**src/rtl/axi_lite_ram_slave.sv**
```systemverilog
`default_nettype none
`timescale 1ns/1ps
// +--------------------------------------------------------------------------+
// | Module   : axi_lite_ram_slave                                            |
// | Brief    : AXI4-Lite slave that turns each transaction into a single     |
// |            Simple_RAM access. Optional macro AXI_RAM_ADDR_CHECK_EN turns  |
// |            out-of-range accesses into SLVERR responses.                  |
// | Revision : 1.0 - initial release                                         |
// +--------------------------------------------------------------------------+
module axi_lite_ram_slave #(
    parameter int  DATA_WIDTH_BYTES = 4,
    parameter int  NUM_SLOTS        = 5,
    parameter int  AXI_ADDR_WIDTH   = 32,
    localparam int DATA_WIDTH_BITS  = DATA_WIDTH_BYTES * 8,
    localparam int RAM_ADDR_BITS    = $clog2(NUM_SLOTS),
    localparam int ADDR_LSB         = $clog2(DATA_WIDTH_BYTES)
) (
    input  logic                        clk,
    input  logic                        rst_n,
    input  logic [AXI_ADDR_WIDTH-1:0]   s_axi_awaddr,
    input  logic                        s_axi_awvalid,
    output logic                        s_axi_awready,
    input  logic [DATA_WIDTH_BITS-1:0]  s_axi_wdata,
    input  logic [DATA_WIDTH_BYTES-1:0] s_axi_wstrb,
    input  logic                        s_axi_wvalid,
    output logic                        s_axi_wready,
    output logic [1:0]                  s_axi_bresp,
    output logic                        s_axi_bvalid,
    input  logic                        s_axi_bready,
    input  logic [AXI_ADDR_WIDTH-1:0]   s_axi_araddr,
    input  logic                        s_axi_arvalid,
    output logic                        s_axi_arready,
    output logic [DATA_WIDTH_BITS-1:0]  s_axi_rdata,
    output logic [1:0]                  s_axi_rresp,
    output logic                        s_axi_rvalid,
    input  logic                        s_axi_rready,
    output logic                        ram_r_en,
    output logic [RAM_ADDR_BITS-1:0]    ram_r_addr,
    input  logic [DATA_WIDTH_BITS-1:0]  ram_r_data,
    output logic                        ram_w_en,
    output logic [RAM_ADDR_BITS-1:0]    ram_w_addr,
    output logic [DATA_WIDTH_BITS-1:0]  ram_w_data,
    output logic [DATA_WIDTH_BYTES-1:0] ram_w_strb
);

    localparam logic [1:0] c_RESP_OKAY   = 2'b00;
    localparam logic [1:0] c_RESP_SLVERR = 2'b10;
`ifdef AXI_RAM_ADDR_CHECK_EN
    localparam bit c_ADDR_CHECK = 1'b1;
`else
    localparam bit c_ADDR_CHECK = 1'b0;
`endif

    typedef enum logic [1:0] {
        W_IDLE   = 2'd0,
        W_ACCESS = 2'd1,
        W_RESP   = 2'd2
    } wstate_t;

    typedef enum logic [1:0] {
        R_IDLE    = 2'd0,
        R_ACCESS  = 2'd1,
        R_CAPTURE = 2'd2,
        R_RESP    = 2'd3
    } rstate_t;

    function automatic logic [RAM_ADDR_BITS-1:0] f_idx(input logic [AXI_ADDR_WIDTH-1:0] addr);
        return addr[ADDR_LSB +: RAM_ADDR_BITS];
    endfunction

    function automatic logic f_in_range(input logic [AXI_ADDR_WIDTH-1:0] addr);
        logic [RAM_ADDR_BITS:0] w_idx_ext;
        w_idx_ext = {1'b0, addr[ADDR_LSB +: RAM_ADDR_BITS]};
        return (w_idx_ext < (RAM_ADDR_BITS + 1)'(NUM_SLOTS)) &&
               ((addr >> (ADDR_LSB + RAM_ADDR_BITS)) == '0);
    endfunction

    // Byte-offset bits never select anything.
    logic w_unused_addr_lsbs;
    assign w_unused_addr_lsbs = ^{s_axi_awaddr[ADDR_LSB-1:0], s_axi_araddr[ADDR_LSB-1:0]};

    // ------------------------------------------------------------------ write
    wstate_t                     r_wstate, w_wstate_nxt;
    logic                        r_aw_held, r_w_held;
    logic                        r_awready, r_wready, r_bvalid;
    logic [1:0]                  r_bresp;
    logic                        w_awready_nxt, w_wready_nxt, w_bvalid_nxt;
    logic [1:0]                  w_bresp_nxt;
    logic [RAM_ADDR_BITS-1:0]    r_wr_idx;
    logic                        r_wr_inrange;
    logic [DATA_WIDTH_BITS-1:0]  r_wdata;
    logic [DATA_WIDTH_BYTES-1:0] r_wstrb;
    logic                        w_aw_fire, w_w_fire, w_aw_have, w_w_have, w_ram_w_en;

    assign w_aw_fire  = (r_wstate == W_IDLE) && r_awready && s_axi_awvalid;
    assign w_w_fire   = (r_wstate == W_IDLE) && r_wready && s_axi_wvalid;
    assign w_aw_have  = r_aw_held || w_aw_fire;
    assign w_w_have   = r_w_held || w_w_fire;
    assign w_ram_w_en = (r_wstate == W_ACCESS) && r_wr_inrange;

    always_comb begin
        w_wstate_nxt  = r_wstate;
        w_awready_nxt = 1'b0;
        w_wready_nxt  = 1'b0;
        w_bvalid_nxt  = r_bvalid;
        w_bresp_nxt   = r_bresp;
        case (r_wstate)
            W_IDLE: begin
                if (w_aw_have && w_w_have) begin
                    w_wstate_nxt = W_ACCESS;
                end else begin
                    w_awready_nxt = !w_aw_have;
                    w_wready_nxt  = !w_w_have;
                end
            end
            W_ACCESS: begin
                w_wstate_nxt = W_RESP;
                w_bvalid_nxt = 1'b1;
                w_bresp_nxt  = (!r_wr_inrange && c_ADDR_CHECK) ? c_RESP_SLVERR : c_RESP_OKAY;
            end
            W_RESP: begin
                if (s_axi_bready) begin
                    w_wstate_nxt  = W_IDLE;
                    w_bvalid_nxt  = 1'b0;
                    w_awready_nxt = 1'b1;
                    w_wready_nxt  = 1'b1;
                end
            end
            default: begin
                w_wstate_nxt = W_IDLE;
            end
        endcase
    end

    always_ff @(posedge clk or negedge rst_n) begin
        if (!rst_n) begin
            r_wstate     <= W_IDLE;
            r_aw_held    <= 1'b0;
            r_w_held     <= 1'b0;
            r_awready    <= 1'b0;
            r_wready     <= 1'b0;
            r_bvalid     <= 1'b0;
            r_bresp      <= c_RESP_OKAY;
            r_wr_idx     <= '0;
            r_wr_inrange <= 1'b0;
            r_wdata      <= '0;
            r_wstrb      <= '0;
        end else begin
            r_wstate  <= w_wstate_nxt;
            r_awready <= w_awready_nxt;
            r_wready  <= w_wready_nxt;
            r_bvalid  <= w_bvalid_nxt;
            r_bresp   <= w_bresp_nxt;
            // Hold flags only matter while idle; clear them once the access starts.
            if (r_wstate != W_IDLE) begin
                r_aw_held <= 1'b0;
                r_w_held  <= 1'b0;
            end else begin
                if (w_aw_fire) r_aw_held <= 1'b1;
                if (w_w_fire)  r_w_held  <= 1'b1;
            end
            if (w_aw_fire) begin
                r_wr_idx     <= f_idx(s_axi_awaddr);
                r_wr_inrange <= f_in_range(s_axi_awaddr);
            end
            if (w_w_fire) begin
                r_wdata <= s_axi_wdata;
                r_wstrb <= s_axi_wstrb;
            end
        end
    end

    // ------------------------------------------------------------------- read
    rstate_t                    r_rstate, w_rstate_nxt;
    logic                       r_arready, r_rvalid;
    logic [1:0]                 r_rresp;
    logic [DATA_WIDTH_BITS-1:0] r_rdata;
    logic                       w_arready_nxt, w_rvalid_nxt;
    logic [1:0]                 w_rresp_nxt;
    logic [DATA_WIDTH_BITS-1:0] w_rdata_nxt;
    logic [RAM_ADDR_BITS-1:0]   r_rd_idx;
    logic                       r_rd_inrange;
    logic                       w_ar_fire, w_collide;

    assign w_ar_fire = (r_rstate == R_IDLE) && r_arready && s_axi_arvalid;
    // A read of the word being written this cycle waits one cycle to see the merged data.
    assign w_collide = (r_rstate == R_ACCESS) && r_rd_inrange && w_ram_w_en &&
                       (r_rd_idx == r_wr_idx);

    always_comb begin
        w_rstate_nxt  = r_rstate;
        w_arready_nxt = 1'b0;
        w_rvalid_nxt  = r_rvalid;
        w_rresp_nxt   = r_rresp;
        w_rdata_nxt   = r_rdata;
        case (r_rstate)
            R_IDLE: begin
                if (w_ar_fire) begin
                    w_rstate_nxt = R_ACCESS;
                end else begin
                    w_arready_nxt = 1'b1;
                end
            end
            R_ACCESS: begin
                if (!w_collide) begin
                    w_rstate_nxt = R_CAPTURE;
                end
            end
            R_CAPTURE: begin
                w_rstate_nxt = R_RESP;
                w_rvalid_nxt = 1'b1;
                w_rdata_nxt  = r_rd_inrange ? ram_r_data : '0;
                w_rresp_nxt  = (!r_rd_inrange && c_ADDR_CHECK) ? c_RESP_SLVERR : c_RESP_OKAY;
            end
            R_RESP: begin
                if (s_axi_rready) begin
                    w_rstate_nxt  = R_IDLE;
                    w_rvalid_nxt  = 1'b0;
                    w_arready_nxt = 1'b1;
                end
            end
            default: begin
                w_rstate_nxt = R_IDLE;
            end
        endcase
    end

    always_ff @(posedge clk or negedge rst_n) begin
        if (!rst_n) begin
            r_rstate     <= R_IDLE;
            r_arready    <= 1'b0;
            r_rvalid     <= 1'b0;
            r_rresp      <= c_RESP_OKAY;
            r_rdata      <= '0;
            r_rd_idx     <= '0;
            r_rd_inrange <= 1'b0;
        end else begin
            r_rstate  <= w_rstate_nxt;
            r_arready <= w_arready_nxt;
            r_rvalid  <= w_rvalid_nxt;
            r_rresp   <= w_rresp_nxt;
            r_rdata   <= w_rdata_nxt;
            if (w_ar_fire) begin
                r_rd_idx     <= f_idx(s_axi_araddr);
                r_rd_inrange <= f_in_range(s_axi_araddr);
            end
        end
    end

    assign s_axi_awready = r_awready;
    assign s_axi_wready  = r_wready;
    assign s_axi_bvalid  = r_bvalid;
    assign s_axi_bresp   = r_bresp;
    assign s_axi_arready = r_arready;
    assign s_axi_rvalid  = r_rvalid;
    assign s_axi_rresp   = r_rresp;
    assign s_axi_rdata   = r_rdata;

    assign ram_w_en   = w_ram_w_en;
    assign ram_w_addr = r_wr_idx;
    assign ram_w_data = r_wdata;
    assign ram_w_strb = r_wstrb;
    assign ram_r_en   = (r_rstate == R_ACCESS) && r_rd_inrange && !w_collide;
    assign ram_r_addr = r_rd_idx;

endmodule
`default_nettype wire

```
**config.mk**
```make
export PLATFORM = ihp-sg13g2
export DESIGN_NAME = axi_lite_ram_slave
export DESIGN_NICKNAME = d
export VERILOG_FILES = /design/src/rtl/axi_lite_ram_slave.sv
export SDC_FILE = /design/constraint.sdc
export NUM_CORES = 1
export LEC_CHECK = 0
export BUFFER_PORTS_ARGS = -buffer_cell sg13g2_buf_2
export CAP_MARGIN = 10
export CORE_ASPECT_RATIO = 0.5
export CORE_MARGIN = 24
export CORE_UTILIZATION = 40
export CTS_CLUSTER_SIZE = 5
export DETAILED_ROUTE_END_ITERATION = 10
export GPL_TIMING_DRIVEN = 0
export PLACE_DENSITY = 0.68
export RECOVER_POWER = 50
export SKIP_LAST_GASP = 1
export SYNTH_ARGS = -nofsm -noshare
export SYNTH_HDL_FRONTEND = slang
export SYNTH_SLANG_ARGS = --single-unit
```
**constraint.sdc**
```tcl
create_clock -name clk -period 0.99 [get_ports clk]
set_input_delay 0.099 -clock clk [delete_from_list [all_inputs] [get_ports clk]]
set_output_delay 0.099 -clock clk [all_outputs]
set_load 0.05 [all_outputs]
```
==> run_results.csv, run 1 <==
group,metric,value,unit
timing,fin_crit_sh,121,%
setup_path,crit_path_end_kind,"primary output",
placement,gp_congestion,0.591,
status,violations,"max-fanout violations, negative setup slack",
synthesis,netlist.area_leader.share,63.0,%
synthesis,ys_top_cells_by_area,"dfrbpq_1 (63%), mux2_1 (9.7%), nand2_1 (7.8%)",
timing,report.final.slew_viol_count,0,
setup_path,reg2reg_from,"r_wstate[1]$_DFFE_PN0P_",
finish,final_cell_area,11800,um2
min_path,min_path_type,"input port to flip-flop",
die,die_width,232,um
setup_path,crit_slowest_cell,"dfrbpq_2",
die,die-area,32500,um2
synthesis,synth_top_area_cell,"dfrbpq_1",
grt,antenna_found_initial,0,
drt,wl_per_cell,33.9,um
die,start_util,42.3,%
synthesis,syn-mean-instance-area,21.5,um2
grt,grt_first_pass_wirelength,30.9,mm
drt,ant_nets,0,
synthesis,yosys_warnings,1,
timing,drv_fanout,1,
grt,use_metal4,0.599,%
finish,layout_common_cells,"buf_2 (221), dfrbpq_1 (85), dlygate4sd3_1 (69), nand2_1 (58), buf_1 (39)",
finish,n_antenna_cell,0,
grt,overflow,0,
die,io_pins,224,
synthesis,synth_seq_cells,87,
finish,multiInputGateArea,2270,um2
timing,fin_crit,1.20,ns
pwr,p_leak,402,nW
synthesis,syn_inst,315,
timing,tightest_slew,0.286,ns
setup_path,startpoint,"r_rstate[1]$_DFFE_PN0P_",
clock_network,cts.clk_slew.worst_paths,0.03,ns
pwr,fin_total_pwr,0.0165,W
drt,dr.pass1.iters,4,
finish,synthToLayoutAreaGrowth,74.4,%
synthesis,netlist_area,6760,um2
drt,wl,23.2,mm
clock_network,numCtsBuffers,17,
die,die_h,140,um
grt,top_usage_layer,"Metal2",
drt,drc,0,
run,drv_cap,0,
setup_path,crit_type,"flip-flop to primary output",
drt,vias,3888,
grt,gr-usage-all-layers,8.62,%
drt,via_per_inst,5.68,
timing,timing.fmax,837,MHz
finish,regArea,4270,um2
status,status,"finished with violations",
timing,setup_viol,44,
clock_network,clockBufferDepth,2,
finish,nFillCells,609,
grt,grt_max_degree,17,
clock_network,cts_root_buffer,"buf_8",
grt,gr-usage-metal3,10.6,%
setup_path,arrival,1.10,ns
die,nWellTaps,0,
clock_network,cts_max_level,4,
timing,setup_ws,-0.205,ns
setup_path,startpoint_type,"flip-flop",
drt,drt_iter0_markers,372,
timing,rsz0062_at_grt,"yes",
grt,grt_use_metal2,25.2,%
grt,grt_pass1_vias,3855,
clock_network,cts.sinks,87,
clock_network,cts_tree,"built",
setup_path,crit_top_cell,"buf_8",
finish,final_common_cell,"buf_2",
die,rows,23,
min_path,min-delay-start,"ram_r_data[2]",
placement,dp_hpwl,15.8,mm
placement,place_area,8960,um2
pwr,power_density,1400,nW/um2
die,coreArea,16000,um2
setup_path,path_buf_inv,2,
synthesis,synth_cell_types,27,
synthesis,yosysSeqAreaShare,63.0,%
timing,skew,0.00570,ns
setup_path,cp_cell_sequence,"buf_8 -> nand3b_1 -> nor3_2 -> and3_1 -> nor2_2 -> buf_8",
setup_path,slowest_delay,0.19,ns
timing,slew_headroom,88.6,%
timing,hold_viol_final,0,
finish,drive_above_1_share,43.6,%
finish,final_nets,816,
pwr,peakVddDrop,14.8,mV
setup_path,crit_family,"simple AND/OR/NAND/NOR gates",
clock_network,clock_latency,0.29,ns
setup_path,critical_path.max_fanout,2,
placement,portBuffers,215,
setup_path,cp.required,0.89,ns
==> report_power, final <==
group	total, W	switching [W]	internal (W)
Sequential	0.00664	0.000402	0.00624
Combinational	0.00626	0.00322	0.00304
Clock	0.00360	0.00116	0.00244
==> worst reg2reg max path, stage by stage (launching register included) <==
cell and delay, ns:
dfrbpq_1 0.20, buf_2 0.09, nor2_2 0.06, and3_1 0.15
buf_8 0.08, buf_16 0.08, buf_16 0.07, buf_8 0.08
mux2_1 0.17
==> state kept, by name (all words and copies together) (netlist names) <==
signal / count
r_aw_held: 1
r_rd_inrange: 1
r_rstate: 2
r_w_held: 1
r_wr_inrange: 1
r_wstate: 2
ram_r_addr: 3
ram_w_addr: 3
ram_w_data: 32
ram_w_strb: 4
s_axi_arready: 1
s_axi_awready: 1
s_axi_bvalid: 1
s_axi_rdata: 32
s_axi_rvalid: 1
s_axi_wready: 1
==> timing repair <==
action / CTS / global route
pin swaps: 7 / 20
resized for setup: 41 / 53
endpoints found under the setup margin: 64 / 68
setup buffers: 13 / 16
endpoints found under the hold margin: 66 / 3
hold buffers: 66 / 3
==> path summary, 6_finish.rpt <==
path / cells after the start / end / slack, ns
max: 6 / ram_r_en / -0.21
min: 3 / s_axi_rdata[2]$_DFFE_PN0P_ / 0.003
max reg2reg: 8 / ram_w_data[2]$_DFFE_PN0P_ / -0.12
min reg2reg: 2 / s_axi_rdata[26]$_DFFE_PN0P_ / 0.28
max in group asynchronous: 4 / r_wstate[0]$_DFFE_PN0P_ / 0.30
min in group asynchronous: 3 / s_axi_rdata[18]$_DFFE_PN0P_ / 0.31
==> cells in the mapped netlist <==
master	count
o21ai_1	38
nand3_1	2
nand3b_1	1
nand4_1	4
buf_2	6
nand2_1	73
tielo	1
nor2_1	3
a21o_1	2
nand2b_1	3
nor4_1	12
mux2_2	6
a21oi_1	5
dfrbpq_1	87
buf_1	8
and2_1	2
buf_8	2
nor3_1	6
nor2_2	1
inv_1	2
and3_1	2
xnor2_1	1
nor2b_1	5
buf_16	3
xor2_1	2
mux2_1	36
or2_1	2
==> logic make-up (layout without fill, tap and decap cells) <==
group           after synthesis  after routing  synth area share, %
other cells                   1              4                0.107
flops                        87             87                 63.0
mux                          42             42                 11.4
buf+inv                      21            387                 4.53
simple gates                116            116                 14.1
xor+xnor                      3              3                0.644
compound gates               45             45                 6.14
==> cell type report <==
cell class | count | share of cell area, %
clock inverters | 9 | 0.415
inverters | 2 | 0.0923
clock buffers | 17 | 6.35
flip-flops and latches | 87 | 36.2
tie cells | 4 | 0.246
plain buffers | 19 | 3.89
repair buffers | 340 | 33.6
multi-input cells | 206 | 19.2
==> stage by stage <==
stage	instances	hold slack (ns)	utilization, %	setup TNS [ns]	setup slack (ns)
after CTS	668	0.0000492	69.8	-0.224	-0.224
after global routing	684	-0.000693	73.8	-7.08	-0.278
after floorplan	318	0.196	-	0	0.00734
after detailed placement	563	0.275	56.0	-23.44	-0.647
after global placement	533	0.271	54.7	-36.68	-0.433
final	684	0.00296	73.8	-3.13	-0.205
==> per-layer routing <==
metal / routed length, um / vias up / part of all wire [%]
Metal1: - / 1887 / -
Metal2: 13700 / 1843 / 59
Metal3: 7860 / 156 / 34
Metal4: 1630 / 2 / 7.0
Metal5: 39 / - / 0.17
No activity file was read; power rests on OpenSTA's default activity.
==> inputs of run 2 (changes only) <==
--- a/config.mk
+++ b/config.mk
@@ -10,6 +10,7 @@
 export CORE_ASPECT_RATIO = 0.5
 export CORE_MARGIN = 24
 export CORE_UTILIZATION = 40
+export CTS_BUF_LIST = sg13g2_buf_2 sg13g2_buf_4 sg13g2_buf_8
 export CTS_CLUSTER_SIZE = 5
 export DETAILED_ROUTE_END_ITERATION = 10
 export GPL_TIMING_DRIVEN = 0
==> run_results.csv, run 2 (same netlist as run 1, synthesis figures left out) <==
group,metric,value,unit
drt,via_per_inst,5.47,
timing,skew,0.00444,ns
setup_path,critical_path.max_fanout,2,
grt,grt_max_degree,17,
die,rows,23,
placement,gp_congestion,0.591,
timing,hold_viol_final,0,
setup_path,crit_type,"flip-flop to primary output",
finish,final_cell_area,9640,um2
clock_network,cts_tree,"built",
finish,layout_common_cells,"buf_2 (166), buf_1 (93), dfrbpq_1 (84), nand2_1 (72), o21ai_1 (38)",
timing,slew_headroom,89.6,%
placement,dp_hpwl,15.8,mm
setup_path,cp_cell_sequence,"buf_8 -> nand3b_1 -> nor3_2 -> and3_1 -> nor2_2 -> buf_8",
drt,vias,3295,
setup_path,startpoint_type,"flip-flop",
pwr,combPwrFrac,35.3,%
clock_network,ctsHoldBuffers,0,
run,drv_cap,0,
grt,grt_first_pass_wirelength,27.1,mm
die,die-area,32500,um2
finish,n_antenna_cell,0,
timing,setup_tns,-0.450,ns
finish,final_nets,734,
setup_path,slowest_delay,0.19,ns
clock_network,numCtsBuffers,17,
drt,drt_iter0_markers,223,
pwr,p_leak,464,nW
finish,synthToLayoutAreaGrowth,42.5,%
finish,drive_above_1_share,35.4,%
setup_path,cp.required,0.89,ns
timing,fin_crit,1.12,ns
clock_network,clock_latency,0.23,ns
pwr,clkPwrFrac,16.1,%
die,start_util,42.3,%
setup_path,crit_path_end_kind,"primary output",
timing,report.final.slew_viol_count,0,
die,nWellTaps,0,
timing,tightest_slew,0.262,ns
grt,gr-usage-all-layers,7.60,%
setup_path,crit_top_cell,"buf_8",
clock_network,cts.clk_slew.worst_paths,0.03,ns
drt,ant_nets,0,
placement,portBuffers,215,
timing,rsz0062_at_grt,"yes",
die,io_pins,224,
drt,drc,0,
clock_network,cts_root_buffer,"buf_8",
placement,place_area,8960,um2
drt,wl,18.9,mm
finish,final_common_cell,"buf_2",
pwr,peakVddDrop,18.8,mV
timing,drv_fanout,1,
pwr,power.switching,0.00411,W
min_path,min_path_type,"input port to flip-flop",
timing,timing.fmax,895,MHz
pwr,power_frac_seq,48.6,%
timing,setup_viol,26,
setup_path,arrival,1.02,ns
pwr,internal_power,0.00945,W
timing,fin_crit_sh,113,%
die,coreArea,16000,um2
status,violations,"max-fanout violations, negative setup slack",
drt,dr.pass1.iters,4,
grt,antenna_found_initial,0,
die,die_width,232,um
clock_network,clockBufferDepth,2,
pwr,fin_total_pwr,0.0136,W
clock_network,cts.sinks,87,
pwr,switching_share,30.3,%
setup_path,crit_slowest_cell,"dfrbpq_2",
pwr,power_density,1410,nW/um2
finish,nFillCells,838,
drt,wl_per_cell,31.3,um
status,status,"finished with violations",
clock_network,cts_max_level,4,
die,die_h,140,um
grt,overflow,0,
grt,grt_pass1_vias,3487,
timing,setup_ws,-0.127,ns
run 2: worst paths after layout:
check,start,end,slack (ns),cells after the start
min in group asynchronous,rst_n,s_axi_rdata[5]$_DFFE_PN0P_,0.34,3
min reg2reg,s_axi_rdata[8]$_DFFE_PN0P_,s_axi_rdata[8]$_DFFE_PN0P_,0.28,2
max reg2reg,r_wstate[0]$_DFFE_PN0P_,ram_w_data[17]$_DFFE_PN0P_,-0.02,7
max in group asynchronous,rst_n,s_axi_rdata[9]$_DFFE_PN0P_,0.24,4
min,ram_r_data[30],s_axi_rdata[30]$_DFFE_PN0P_,0.05,3
max,r_rstate[1]$_DFFE_PN0P_,ram_r_en,-0.13,6
run 2: stage by stage:
step                      hold slack (ns)  worst slack [ns]  util (%)  std cells
final                              0.0458            -0.127      60.3        602
after global routing               0.0244            -0.191      60.3        602
after CTS                          0.0290            -0.162      60.5        598
after detailed placement            0.275            -0.647      56.0        563
after global placement              0.271            -0.433      54.7        533
after floorplan                     0.196           0.00734         -        318
run 2: layout make-up:
class | instances | area, um2 | share of cell area, %
Timing Repair Buffer | 258 | 2380 | 24.7
Inverter | 2 | 10.9 | 0.113
Buffer | 19 | 298 | 3.09
Sequential cell | 87 | 4270 | 44.3
Tie cell | 4 | 29.0 | 0.301
Clock inverter | 9 | 49.0 | 0.508
Multi-Input combinational cell | 206 | 2200 | 22.8
Clock buffer | 17 | 401 | 4.16
run 2: repair_timing:
item	4_1_cts	5_1_grt
gates resized for setup	34	8
setup buffers	9	5
hold endpoints to repair	0	0
pin swaps	6	3
setup endpoints to repair	64	62
cloned	0	0
run 2: critical path, delay by kind of cell (launching register included):
family,cells,cell delay [ns]
DFF,1,0.19
buffers and inverters,2,0.16
and+or+nand+nor,4,0.45
run 2: power by group through the flow:
stage | Combinational [W] | Sequential (W) | Clock [W]
after floorplan | 0.00153 | 0.00817 | 0
after global placement | 0.00439 | 0.00667 | 0
after detailed placement | 0.00456 | 0.00666 | 0
after CTS | 0.00488 | 0.00663 | 0.00224
after global routing | 0.00506 | 0.00669 | 0.00238
final | 0.00478 | 0.00659 | 0.00219
run 2: layer usage:
layer | routed length, um | share of wire [%] | GRT usage, %
Metal2 | 11500 | 61 | 21.3
Metal4 | 510 | 2.7 | 0.191
Metal3 | 6800 | 36 | 10.3
Metal5 | 0 | 0 | 0
